$ cat config.mk
export PLATFORM = ihp-sg13g2
export DESIGN_NAME = alu_accumulator_sequencer
export DESIGN_NICKNAME = d
export VERILOG_FILES = /design/src/rtl/alu_accumulator_sequencer.sv
export SDC_FILE = /design/constraint.sdc
export NUM_CORES = 1
export LEC_CHECK = 0
export ABC_AREA = 1
export ABC_CLOCK_PERIOD_IN_PS = 1200
export BUFFER_PORTS_ARGS = -buffer_cell sg13g2_buf_2
export CAP_MARGIN = 10
export CORE_MARGIN = 20
export CORE_UTILIZATION = 40
export CTS_CLUSTER_DIAMETER = 80
export DETAILED_ROUTE_END_ITERATION = 16
export PLACE_DENSITY_LB_ADDON = 0.3
export SLEW_MARGIN = 20
export SYNTH_ARGS = -nofsm -noshare
export SYNTH_HDL_FRONTEND = slang
export SYNTH_SLANG_ARGS = --single-unit
$ cat constraint.sdc
create_clock -name clk -period 1.2 [get_ports clk]
set_input_delay 0.18 -clock clk [delete_from_list [all_inputs] [get_ports clk]]
set_output_delay 0.18 -clock clk [all_outputs]
set_load 0.005 [all_outputs]
$ cat src/rtl/alu_accumulator_sequencer.sv
// Accumulator-side sequencer for the TMP8 datapath: accepts one ALU command per
// valid/ready handshake, drives the external combinational adder and writes back acc/flags.
module alu_accumulator_sequencer #(
    parameter int WIDTH = 8
) (
    input  logic             clk,
    input  logic             rst_n,
    input  logic             cmd_valid,
    output logic             cmd_ready,
    input  logic [2:0]       cmd_op,
    input  logic [WIDTH-1:0] cmd_operand,
    output logic [WIDTH-1:0] add_a,
    output logic [WIDTH-1:0] add_b,
    output logic [1:0]       add_mode,
    input  logic [WIDTH-1:0] add_result,
    input  logic             add_carry,
    output logic [WIDTH-1:0] acc,
    output logic             flag_c,
    output logic             flag_z,
    output logic             flag_n,
    output logic             done
);

    typedef enum logic [1:0] {
        S_IDLE = 2'b00,
        S_EXEC = 2'b01,
        S_DONE = 2'b10
    } state_e;

    typedef enum logic [2:0] {
        OP_NOP = 3'b000,
        OP_LDA = 3'b001,
        OP_ADD = 3'b010,
        OP_SUB = 3'b011,
        OP_INC = 3'b100,
        OP_DEC = 3'b101,
        OP_CMP = 3'b110,
        OP_CLR = 3'b111
    } op_e;

    localparam logic [1:0] MODE_NONE = 2'b00;
    localparam logic [1:0] MODE_ADD  = 2'b01;
    localparam logic [1:0] MODE_SUB  = 2'b10;

    localparam logic [WIDTH-1:0] ONE = {{(WIDTH-1){1'b0}}, 1'b1};

    state_e           state_q, state_d;
    op_e              op_q, op_d;
    logic [WIDTH-1:0] opnd_q, opnd_d;
    logic [WIDTH-1:0] acc_q, acc_d;
    logic             flag_c_q, flag_c_d;
    logic             flag_z_q, flag_z_d;
    logic             flag_n_q, flag_n_d;

    // NOTE: sequential state uses non-blocking assignments only, so every register
    // samples the values from before the edge regardless of statement order.
    always_ff @(posedge clk or negedge rst_n) begin
        if (!rst_n) begin
            state_q  <= S_IDLE;
            op_q     <= OP_NOP;
            opnd_q   <= '0;
            acc_q    <= '0;
            flag_c_q <= 1'b0;
            flag_z_q <= 1'b0;
            flag_n_q <= 1'b0;
        end else begin
            state_q  <= state_d;
            op_q     <= op_d;
            opnd_q   <= opnd_d;
            acc_q    <= acc_d;
            flag_c_q <= flag_c_d;
            flag_z_q <= flag_z_d;
            flag_n_q <= flag_n_d;
        end
    end

    // NOTE: every signal written here gets a default first, so no path can infer a latch.
    always_comb begin
        state_d = state_q;
        op_d    = op_q;
        opnd_d  = opnd_q;
        unique case (state_q)
            S_IDLE: begin
                if (cmd_valid) begin
                    op_d    = op_e'(cmd_op);
                    opnd_d  = cmd_operand;
                    state_d = S_EXEC;
                end
            end
            S_EXEC:  state_d = S_DONE;
            S_DONE:  state_d = S_IDLE;
            default: state_d = S_IDLE;
        endcase
    end

    // B operand follows the latched op at all times; it reads zero after reset.
    always_comb begin
        add_b = '0;
        unique case (op_q)
            OP_ADD, OP_SUB, OP_CMP: add_b = opnd_q;
            OP_INC, OP_DEC:         add_b = ONE;
            default:                add_b = '0;
        endcase
    end

    always_comb begin
        add_mode = MODE_NONE;
        if (state_q == S_EXEC) begin
            unique case (op_q)
                OP_ADD, OP_INC:         add_mode = MODE_ADD;
                OP_SUB, OP_DEC, OP_CMP: add_mode = MODE_SUB;
                default:                add_mode = MODE_NONE;
            endcase
        end
    end

    // Write-back happens only on the EXEC edge; CMP keeps acc but takes SUB flags.
    always_comb begin
        acc_d    = acc_q;
        flag_c_d = flag_c_q;
        flag_z_d = flag_z_q;
        flag_n_d = flag_n_q;
        if (state_q == S_EXEC) begin
            unique case (op_q)
                OP_ADD, OP_SUB, OP_INC, OP_DEC: begin
                    acc_d    = add_result;
                    flag_c_d = add_carry;
                    flag_z_d = (add_result == '0);
                    flag_n_d = add_result[WIDTH-1];
                end
                OP_CMP: begin
                    flag_c_d = add_carry;
                    flag_z_d = (add_result == '0);
                    flag_n_d = add_result[WIDTH-1];
                end
                OP_LDA: begin
                    acc_d    = opnd_q;
                    flag_z_d = (opnd_q == '0);
                    flag_n_d = opnd_q[WIDTH-1];
                end
                OP_CLR: begin
                    acc_d    = '0;
                    flag_c_d = 1'b0;
                    flag_z_d = 1'b1;
                    flag_n_d = 1'b0;
                end
                default: ;
            endcase
        end
    end

    assign cmd_ready = (state_q == S_IDLE);
    assign done      = (state_q == S_DONE);
    assign add_a     = acc_q;
    assign acc       = acc_q;
    assign flag_c    = flag_c_q;
    assign flag_z    = flag_z_q;
    assign flag_n    = flag_n_q;

endmodule
# [After elaboration in Yosys (flattened, before gate mapping)]
# Cells that the tools add are included.
[word_totals] ff_bits=24 latchBits=0 ramBits=0 rom_bits=0 out_inout_bits=31 wordCells=42 n_memories=0
[classes] add_sub_neg=0 multipliers=0 div=0 magnitude_cmp=0 n_eq_ne=10 shifts=0 n_mux=9 bitwise_logic=0 reduce_logical=16
[op_table] cell="$pmux W8 S3" n=1
[op_table] cell="$logic_not A8 Y1" n=2
[op_table] cell="$pmux W8 S2" n=1
[op_table] cell="$eq A3 B3 Y1 const B" n=4
[op_table] cell="$pmux W2 S2" n=2
[op_table] cell="$reduce_and A2 Y1" n=4
[op_table] cell="$eq A3 B2 Y1 const B" n=2
[op_table] cell="$pmux W1 S3" n=2
[op_table] cell="$reduce_bool A3 Y1" n=2
[op_table] cell="$reduce_or A3 Y1" n=2
[op_table] cell="$reduce_or A5 Y1" n=1
[op_table] cell="$mux W2" n=2
[op_table] cell="$reduce_or A2 Y1" n=2
[op_table] cell="$reduce_or A4 Y1" n=1
[op_table] cell="$eq A3 B1 Y1 const B" n=1
[op_table] cell="$eq A2 B1 Y1 const B" n=1
[op_table] cell="$eq A2 B2 Y1 const B" n=1
[op_table] cell="$logic_not A2 Y1" n=1
[op_table] cell="$ne A2 B2 Y1 const B" n=1
[op_table] cell="$pmux W1 S2" n=1
[op_table] cell="$reduce_bool A2 Y1" n=1

# [Depth between registers and ports, before layout]
# Gate-level depths: netlist (run 1).
[logic_depth] ltp_word=4 mapped_depth=8

# [Least setup slack after synthesis (run 1)]
# OpenSTA, ideal clock, no wires.
[synth_timing] path_type="register -> register" start="register op_q[1]" end="register acc_q[0], in the netlist acc[0]" setup_time_ps=119 arrival_ps=681 t_required_ps=1081 slack_ps=400 stages_incl_launch_ff=8 n_path_buf=0 cell_sequence="dfrbpq_1 > nor2_2 > nand2_2 > nand2_2 > a21oi_2 > inv_4 > nand2_1 > nand2_1"
[synth_via] elab_chain_cells=4 elab_cells_between_ends=10 classes_between="eq/ne (6); mux (1); reduce/logical (3)"
[synth_rtl] element="start: declaration" line="48" rtl="op_e op_q, op_d;"
[synth_rtl] element="start signal: assignment" line="68" rtl="op_q <= op_d;"
[synth_rtl] element="$eq A3 B2 Y1 or $eq A3 B3 Y1 (tied branches)" line="124" rtl="unique case (op_q)"
[synth_rtl] element="$reduce_or A4 Y1" line="124"
[synth_rtl] element="$reduce_bool A3 Y1 (no source line)"
[synth_rtl] element="$reduce_and A2 Y1 (no source line)"
[synth_rtl] element="end signal: assignment" line="62" rtl="acc_q <= '0;"
[synth_rtl] element="end signal: assignment" line="70" rtl="acc_q <= acc_d;"
[synth_rtl] element="end: declaration" line="50" rtl="logic [WIDTH-1:0] acc_q, acc_d;"
# Several ways; a longest one is shown, not always the timed one.
# A chain may end at the register's enable or synchronous reset.

# [Worst setup path in the final report (run 1)]
[layout_timing] start="register op_q[1]" end="output port add_mode[1]"
[layout_via] elab_chain_cells=4 elab_cells_between_ends=9 classes_between="eq/ne (5); mux (2); reduce/logical (2)"
[layout_rtl] element="$eq A3 B2 Y1 or $eq A3 B3 Y1 (tied branches)" line="109" rtl="unique case (op_q)"
[layout_rtl] element="$reduce_or A3 Y1 or $reduce_or A2 Y1 (tied branches)" line="109"
[layout_rtl] element="$pmux W2 S2 *" line="109"
[layout_rtl] element="$mux W2 *" line="108" rtl="if (state_q == S_EXEC) begin"
[layout_rtl] element="end: declaration" line="14" rtl="output logic [1:0] add_mode,"
# Mark *: on every way between the ends. The rest lies on a longest branch, timed or not.

==> results of run 1 <==
metal layers:
layer / up-vias / track usage, %
Metal1: 639 / -
Metal2: 463 / 12.6
Metal3: 6 / 7.84
Metal4: 0 / 0
Metal5: - / 0
final timing paths:
| check | from | endpoint |
|---|---|---|
| max in group asynchronous | rst_n | state_q[1] |
| worst max register to register | op_q[1] | acc[4] |
| worst min register to register | acc[3] | acc[3] |
| worst max-delay path | op_q[1] | add_mode[1] |
| worst min-delay path | cmd_op[1] | op_q[1] |
| min in group asynchronous | rst_n | acc[5] |
placed cells by master, fill, tap and decap left out, drive strengths merged, types with 2 or more instances in the layout:
| cell | instances |
|---|---|
| nand3 | 10 |
| mux2 | 6 |
| o21ai | 2 |
| nand2b | 2 |
| inv | 14 |
| dfrbpq | 24 |
| buf | 67 |
| a21oi | 7 |
| nor2 | 24 |
| nor2b | 10 |
| and2 | 2 |
| nand2 | 52 |
state kept, by name (all words and copies together) (netlist names):
| signal | count |
|---|---|
| flag_n | 1 |
| state_q | 2 |
| flag_z | 1 |
| op_q | 3 |
| opnd_q | 8 |
| acc | 8 |
| flag_c | 1 |
tightest hold or removal path: cells and delay by family:
kind            cells  cell delay, ps
buf+inv             1              60
simple gates        1              60
compound gates      1              30
power groups by stage:
stage / Combinational, uW / Clock [uW] / Sequential [uW]
2_1_floorplan: 423 / 0 / 1540
3_3_place_gp: 773 / 0 / 1560
3_5_place_dp: 779 / 0 / 1570
4_1_cts: 780 / 317 / 1560
5_1_grt: 858 / 341 / 1580
6_report: 757 / 309 / 1550
cell type report:
class | instances | share of cell area, %
clock buffer | 5 | 2.50
timing repair buffer | 62 | 18.8
multi-input combinational | 117 | 34.8
sequential | 24 | 40.5
inverter | 14 | 3.44
logic make-up (layout without fill, tap and decap cells):
kind of cell           count (synthesis)  count (layout)  synth area share, %
flip-flops                            24              24                 49.4
multiplexers                           6               6                 4.57
AND/OR/NAND/NOR                      101             101                 33.8
AO/OA/AOI/OAI                         10              10                 4.11
buffers and inverters                 25              81                 8.16
through the flow:
step	cell area, um^2	cells	setup WS [ps]	utilization (%)
final	2900	222	123	52.7
after global routing	2900	222	26.8	52.7
after CTS	2900	222	109	52.7
after detailed placement	2830	217	214	51.3
after global placement	2830	217	206	51.3
after floorplan	2380	166	400	-
==> impl_results.md, run 1 <==
- Status: finished clean
- Die area: 13,700 um^2
- Core Area: 5520 um^2
- CTS tree: built
- Psw: between 600 and 700 uW
- Flop2flop setup slack: 200 ps
- Antenna violations before repair: 0
- Drt first pass iters: 2
- Drt wl/cell: approximately 21 um
- Final period utilization: 89.7%
- Metal3 WL: 2110 um
- PwrDens: 902 nW/um^2
- Post-Synthesis Cells: 166
- Syn Nets: ~190
- Grt total ovfl: 0
- Tap Count: 0
- Critical Path Source Type: register
- Fin crit period: 1080 ps
- Int Power: approximately 2000 uW
- Sequential cell area: 1180 um^2
- Synth Area per Inst: 14.3 um^2
- CTS resizes: 0
- Worst-Skew Late Latency: ~190 ps
- Post-synth top area cell: dfrbpq_1
- Top_reg_cell synth: dfrbpq_1
- Most common cell in the synthesized netlist: nand2_1
- Maximum fanout along the worst path: 8
- CTS root buffer: buf_4
- Share of the synthesized area in the top cell type: roughly half
- Combinational Power Share: between 20 and 30%
- Die X: 117 um
- DRC violations left: 0
- Post-synthesis cell area: 2380 um^2
- Final clock skew: 4.21 ps
- Num rows: 19
- Crit path required time: 1020 ps
- Vias per inst: 4.99
- Sink Count: 24
- Max-fanout violation count: 0
- Relative slew slack: 90.9%
- Crit path max-delay cell type: dfrbpq_1
- H-tree depth: 2
- Routed WL: 4670 um
- Synth area leaders: dfrbpq_1 49%, nand2_1 14%, nor2_1 6.7%
- ANT cells: 0
- Setup-failing EPs final: 0
- CP endpoint kind: output pin
- Clock slew at reported path FFs: about 40 ps
- Min-Delay Path Depth: 3
- Pin count of the biggest net entering global routing: 9
- RSZ-0062 raised after global routing: no
- Crit path DAT: around 900 ps
- Die Y: 117 um
- Max layer used: Metal4
- Dpl hpwl: 3960 um
- Max Root-Sink Buffers: 2
- FILL cells: approximately 320
- Area grow syn2layout: 22.0%
- Sequential area share after synthesis: 49.4%
- Setup TNS: 0 ps
- Final nets: 247
- Number of global-route vias before repair: 1,157
- Sw Ratio: between 20% and 30%
- Flop pwr share: 59.3%
- Slew @ Worst Pin: 227 ps
- Gpl congestion: 0.516
- Layout cell share with drive strength beyond 1: a little under a third
- F_max: 0.929 GHz
- Cells on worst reg2reg path: 8
- Worst vdd rail ir drop: about 7.4 mV
- Multi-input logic area: 1010 um^2
- Synth cell types: 20
- Top cells by instance count after synthesis: 47 x nand2_1, 24 x dfrbpq_1, 22 x nor2_1
- Hold Vio Cnt, Final: 0
- Initial DRC count: 39
- WS Path Type: reg2out
- Io pins: 54
- Min-delay worst type: in2reg
- Fraction of power consumed by the clock network: 11.8%
- Antenna Nets Post-Route: 0
- First-pass GRT wire length: 7350 um
- Slew Limit Fails: 0
- WHS: 160 ps
- Worst stage delay on the critical path: approximately 220 ps
- CP top delay family: simple AND/OR/NAND/NOR gates
- Metal2 Wirelength: 2530 um
- Via Count: 1,108
- Leakage: 0.179 uW
- Total Power: 2620 uW
- Total global-route track usage: a little under 5%
- CTS Hold Buffers Added: 0
- Initial Util: 43.2%
- Warnings, synthesis: 1
- Setup Fix Bufs, Post-CTS: 0
- Port Buf Inserts: 53
- Metal4 WL post-DR: between 30 and 40 um
- Ordered list of cells on the worst path: nor2_2, nand2_2, nand2_1, nor3_1, buf_2
- FF+latch count, synth: 24
- Crit path depth: 5
- WP buf/inv: 1
- Inserted Clock Buffers: 5
- Number of max-cap violations: 0
No activity file was read; power rests on OpenSTA's default activity.
==> run 2: changes to the inputs <==
Settings changed: ABC_CLOCK_PERIOD_IN_PS 1200 to 1000, CORE_UTILIZATION 40 to 50.
Clock period 1.2 ns to 1 ns, I/O delays scaled along.
==> run 2 against run 1 <==
Net effect:
- the run now ends with setup timing unresolved
- non-clock buffer count rose by 17
- sequential power rose by 20%
- worst hold slack got worse by 42 ps
- total power rose by 23%
- worst setup slack got worse by 130 ps
- largest cell class unchanged
- global-route usage rose by 0.78 points
- die area fell by 13%
- utilization rose by 17 points
- clock-buffer cell count did not move
==> impl_results.md, run 2 (same netlist as run 1, synthesis figures left out) <==
- Critical Path Source Type: register
- Violated checks: setup timing
- CTS tree: built
- Setup TNS: -2.57 ps
- ANT cells: 0
- Number of max-cap violations: 0
- Via Count: 1,248
- Dpl cells: 218
- Placed Instance Area: between 2000 and 3000 um^2
- Status: complete, but fails checks
- Core Area: around 4400 um^2
- Setup-failing EPs final: 1
- DRC violations left: 0
- Die Y: 109 um
- CP top delay family: simple AND/OR/NAND/NOR gates
- Drt wl/cell: 21.7 um
- Slew Limit Fails: 0
- Crit path required time: approximately 850 ps
- Crit path max-delay cell type: dfrbpq_2
- Sink Count: 24
- Final period utilization: 100%
- PwrDens: 1050 nW/um^2
- Layout cell share with drive strength beyond 1: 36.8%
- Leakage: 0.102 uW
- GRT Metal3 Usage: 8.95%
- Ordered list of cells on the worst path: nor2_2, nand2_2, nand2_2, nor3_2, buf_2
- Io pins: 54
- Inserted Clock Buffers: 5
- Setup ws final: -2.57 ps
- Total Power: approximately 3200 uW
- Fin cells: about 240
- Min-delay worst type: in2reg
- Max Root-Sink Buffers: 2
- Gpl congestion: 0.572
- Most frequent cells in the layout: 61 x buf_2, 45 x nand2_1, 21 x dfrbpq_1, 20 x nor2_1, 20 x buf_1
- Max-fanout violation count: 0
- Slew @ Worst Pin: about 230 ps
- Worst vdd rail ir drop: 10.6 mV
- Drt first pass iters: 4
- CP endpoint kind: output pin
- GR Util Metal4: 0%
- CTS Hold Buffers Added: 0
- Port Buf Inserts: 53
- Num rows: 17
- Worst-Skew Late Latency: 200 ps
- WS Path Type: reg2out
- Grt total ovfl: 0
- FILL cells: between 200 and 250
- Min-delay src: add_carry
- Die X: 109 um
- RSZ-0062 raised after global routing: yes
- CP most frequent cell: nand2_2
- Post-Layout Inst Area: 3080 um^2
- Antenna Nets Post-Route: 0
- Min-Delay Path Depth: 3
- CTS root buffer: buf_2
- Maximum fanout along the worst path: 5
- Pin count of the biggest net entering global routing: 9
- Die area: 11,900 um^2
- H-tree depth: 2
- Routed WL: 5190 um
- Clock slew at reported path FFs: 70 ps
- Grt peak-use layer: Metal2
- Final clock skew: 5.84 ps
- Worst stage delay on the critical path: 210 ps
- Commonest non-fill, non-tap cell in the layout: buf_2
- WP buf/inv: 1
- Metal2 usage: about 15%
- Final nets: 264
- Crit path DAT: ~850 ps
- Fin crit period: 1000 ps
- Number of global-route vias before repair: 1,231
- Area grow syn2layout: 29.3%
- Dpl hpwl: just over 4000 um
- First-pass GRT wire length: between 7000 and 8000 um
- F_max: 0.997 GHz
- Vias per inst: ~5.2
- Relative slew slack: 90.6%
- Initial DRC count: 70
- Hold Vio Cnt, Final: 0
- Cells on worst reg2reg path: 7
- Flop2flop setup slack: 20 ps
- Tap Count: 0
- Initial Util: 54.0%
- R2R Path End: acc[7]
- Min-Delay Endpoint: flag_c
- WHS: 118 ps
- R2r startpoint: op_q[2]
- Total global-route track usage: 5.74%
- Antenna violations before repair: 0
[run 2: routing by layer]
| metal | vias to the layer above | wire length [um] |
|---|---|---|
| Metal5 | - | 0 |
| Metal4 | 0 | 91 |
| Metal3 | 16 | 2270 |
| Metal2 | 558 | 2840 |
| Metal1 | 674 | - |
[run 2: where the power goes]
part	internal, uW	switching [uW]
clock network	100	187
registers	1710	153
logic	573	506
total	2380	847
[run 2: per-stage QoR]
step	setup WS (ps)	utilization [%]
global route	-71.1	69.8
detailed placement	54.6	64.4
CTS	1.31	66.7
finish	-2.57	69.8
floorplan	200	-
global placement	88.1	64.4
[run 2: how the worst max path moves through the flow]
stage / startpoint / endpoint / slack (ps) / depth (start not counted)
4_1_cts: op_q[1] / add_b[0] / 1 / 6
3_3_place_gp: op_q[1] / acc[5] / 90 / 7
3_5_place_dp: op_q[0] / acc[0] / 50 / 7
5_1_grt: op_q[2] / add_mode[1] / -70 / 5
2_1_floorplan: op_q[1] / acc[0] / 200 / 7
6_report: op_q[2] / add_mode[1] / -3 / 5
[run 2: repair_timing]
action	in CTS	in global routing
setup endpoints to repair	10	18
pin swaps	1	6
resized for setup	9	7
setup buffers	3	13
endpoints found under the hold margin	0	0
[run 2: cell type report]
type | instances | area, um^2 | share of cell area (%)
clock buffer | 5 | 45.4 | 1.47
inverter | 14 | 105 | 3.42
multi-input combinational | 117 | 1040 | 33.8
sequential | 24 | 1180 | 38.4
timing repair buffer | 79 | 706 | 22.9
[run 2: worst register-to-register path, stage by stage, from the launching register on]
cell,delay (ps)
dfrbpq_2,210
nor2_2,150
nand2_2,130
buf_1,160
nand3_1,70
nand2b_1,70
nand2_1,40
nand2_1,40
==> run 3: changes to the inputs <==
Settings changed: CORE_ASPECT_RATIO set to 0.9, PLACE_DENSITY set to 0.81, PLACE_DENSITY_LB_ADDON 0.3 to not set.
==> run 3 against run 2 <==
Net effect:
- the run now ends clean
- routed wire length increased by 3.6%
- design area fell by 0.47%
- utilization is 0.10 points higher
- critical path type unchanged
- largest power group unchanged
- highest routed layer unchanged
==> impl_results.md, run 3 (same netlist as run 1, synthesis figures left out) <==
- Drt first pass iters: 4
- Critical Path Source Type: register
- Antenna Nets Post-Route: 0
- Maximum fanout along the worst path: 4
- Clock slew at reported path FFs: 40 ps
- Tap Count: 0
- Hold Vio Cnt, Final: 0
- Status: finished clean
- Crit path DAT: around 800 ps
- ANT cells: 0
- Worst-Skew Late Latency: about 190 ps
- Fin crit period: 973 ps
- Final nets: 260
- Io pins: 54
- Initial DRC count: slightly below 70
- Pin count of the biggest net entering global routing: 9
- H-tree depth: 2
- Worst vdd rail ir drop: 9.14 mV
- Final period utilization: 97.3%
- Min-delay worst type: in2reg
- Initial Util: 54.3%
- Total Power: 3290 uW
- Sink Count: 24
- Crit path max-delay cell type: dfrbpq_2
- Area grow syn2layout: 28.7%
- Layout cell share with drive strength beyond 1: 36.2%
- Slew @ Worst Pin: 210 ps
- Max Root-Sink Buffers: 2
- Post-Layout Inst Area: 3060 um^2
- Grt total ovfl: 0
- Dpl hpwl: 4280 um
- Via Count: approximately 1,200
- DRC violations left: 0
- Final clock skew: 1.39 ps
- Gpl congestion: 0.521
- F_max: slightly above 1 GHz
- Die Y: about 110 um
- CP endpoint kind: output pin
- CTS tree: built
- Num rows: 16
- Port Buf Inserts: 53
- Core Area: 4380 um^2
- Total global-route track usage: 6.17%
- Slew Limit Fails: 0
- CTS root buffer: buf_4
- RSZ-0062 raised after global routing: yes
- First-pass GRT wire length: 7840 um
- Max-fanout violation count: 0
- Number of max-cap violations: 0
- Commonest non-fill, non-tap cell in the layout: buf_2
- Vias per inst: 5.31
- Ordered list of cells on the worst path: nand2_1, inv_1, a21oi_1, nor2b_1, buf_2
- Relative slew slack: 91.6%
- Worst stage delay on the critical path: approximately 210 ps
- WS Path Type: reg2out
- Number of global-route vias before repair: 1,207
- Die X: 113 um
- Leakage: 0.103 uW
- Routed WL: 5380 um
- Antenna violations before repair: 0
- FILL cells: 216
- Setup TNS: 0 ps
- Inserted Clock Buffers: 5
- Drt wl/cell: 22.9 um
- Setup-failing EPs final: 0
- Die area: 11,900 um^2
- PwrDens: 1070 nW/um^2
- Crit path required time: 850 ps
- Placed Instance Area: 2850 um^2
- WHS: 137 ps
- Most frequent cells in the layout: 56 x buf_2, 47 x nand2_1, 21 x dfrbpq_1, 20 x nor2_1, 15 x buf_1
==> run 3: changes by cell type in the layout (fill, tap and decap cells not counted), sizes merged <==
cell,change
buf,-4
==> run 3: worst max-delay path, delay by kind of cell (launching register included) <==
family	cells	cell delay, ps
AND/OR/NAND/NOR	2	170
buffers and inverters	2	140
AO/OA/AOI/OAI	1	110
flip-flops	1	210
==> run 3: what timing repair did <==
item | 4_1_cts | 5_1_grt
resized for setup | 5 | 7
hold endpoints to repair | 0 | 0
setup buffers | 2 | 10
pin swaps | 0 | 4
endpoints found under the setup margin | 8 | 17
hold buffers | 0 | 0
==> run 3: path summary, 6_finish.rpt <==
check                           from        to  slack, ps  cells after the start
min                        add_carry    flag_c        140                      3
max in group asynchronous      rst_n    flag_z        530                      2
max reg2reg                  op_q[2]    acc[4]         40                      9
min reg2reg                   acc[0]    acc[0]        300                      2
max                          op_q[2]  add_b[0]         30                      5
min in group asynchronous      rst_n    acc[6]        190                      1
==> run 3: where the power goes <==
group	internal [uW]	switching (uW)
registers	1720	153
clock network	184	185
logic	545	498
==> run 3: area by class of cell <==
| cell class | count | area, um^2 | area share, % |
|---|---|---|---|
| Timing Repair Buffer | 75 | 684 | 22.3 |
| Clock buffer | 5 | 72.6 | 2.37 |
| Inverter | 14 | 102 | 3.32 |
| Multi-Input combinational cell | 117 | 1030 | 33.5 |
| Sequential cell | 24 | 1180 | 38.5 |
==> run 3: per-stage QoR <==
step           util, %  setup slack [ps]  std cells
2_1_floorplan        -               200        166
3_3_place_gp      65.0               110        218
3_5_place_dp      65.0              48.9        218
4_1_cts           67.5              8.42        225
5_1_grt           69.9             -61.3        235
6_report          69.9              26.7        235
==> run 3: per-layer routing <==
metal   routed length, um  up-vias  global-route usage [%]  part of all wire, %
Metal2               2970      547                    16.8                   55
Metal3               2240       35                    8.90                   42
Metal1                  -      667                       -                    -
Metal4                163        0                       0                  3.0
Metal5                  0        -                       0                    0
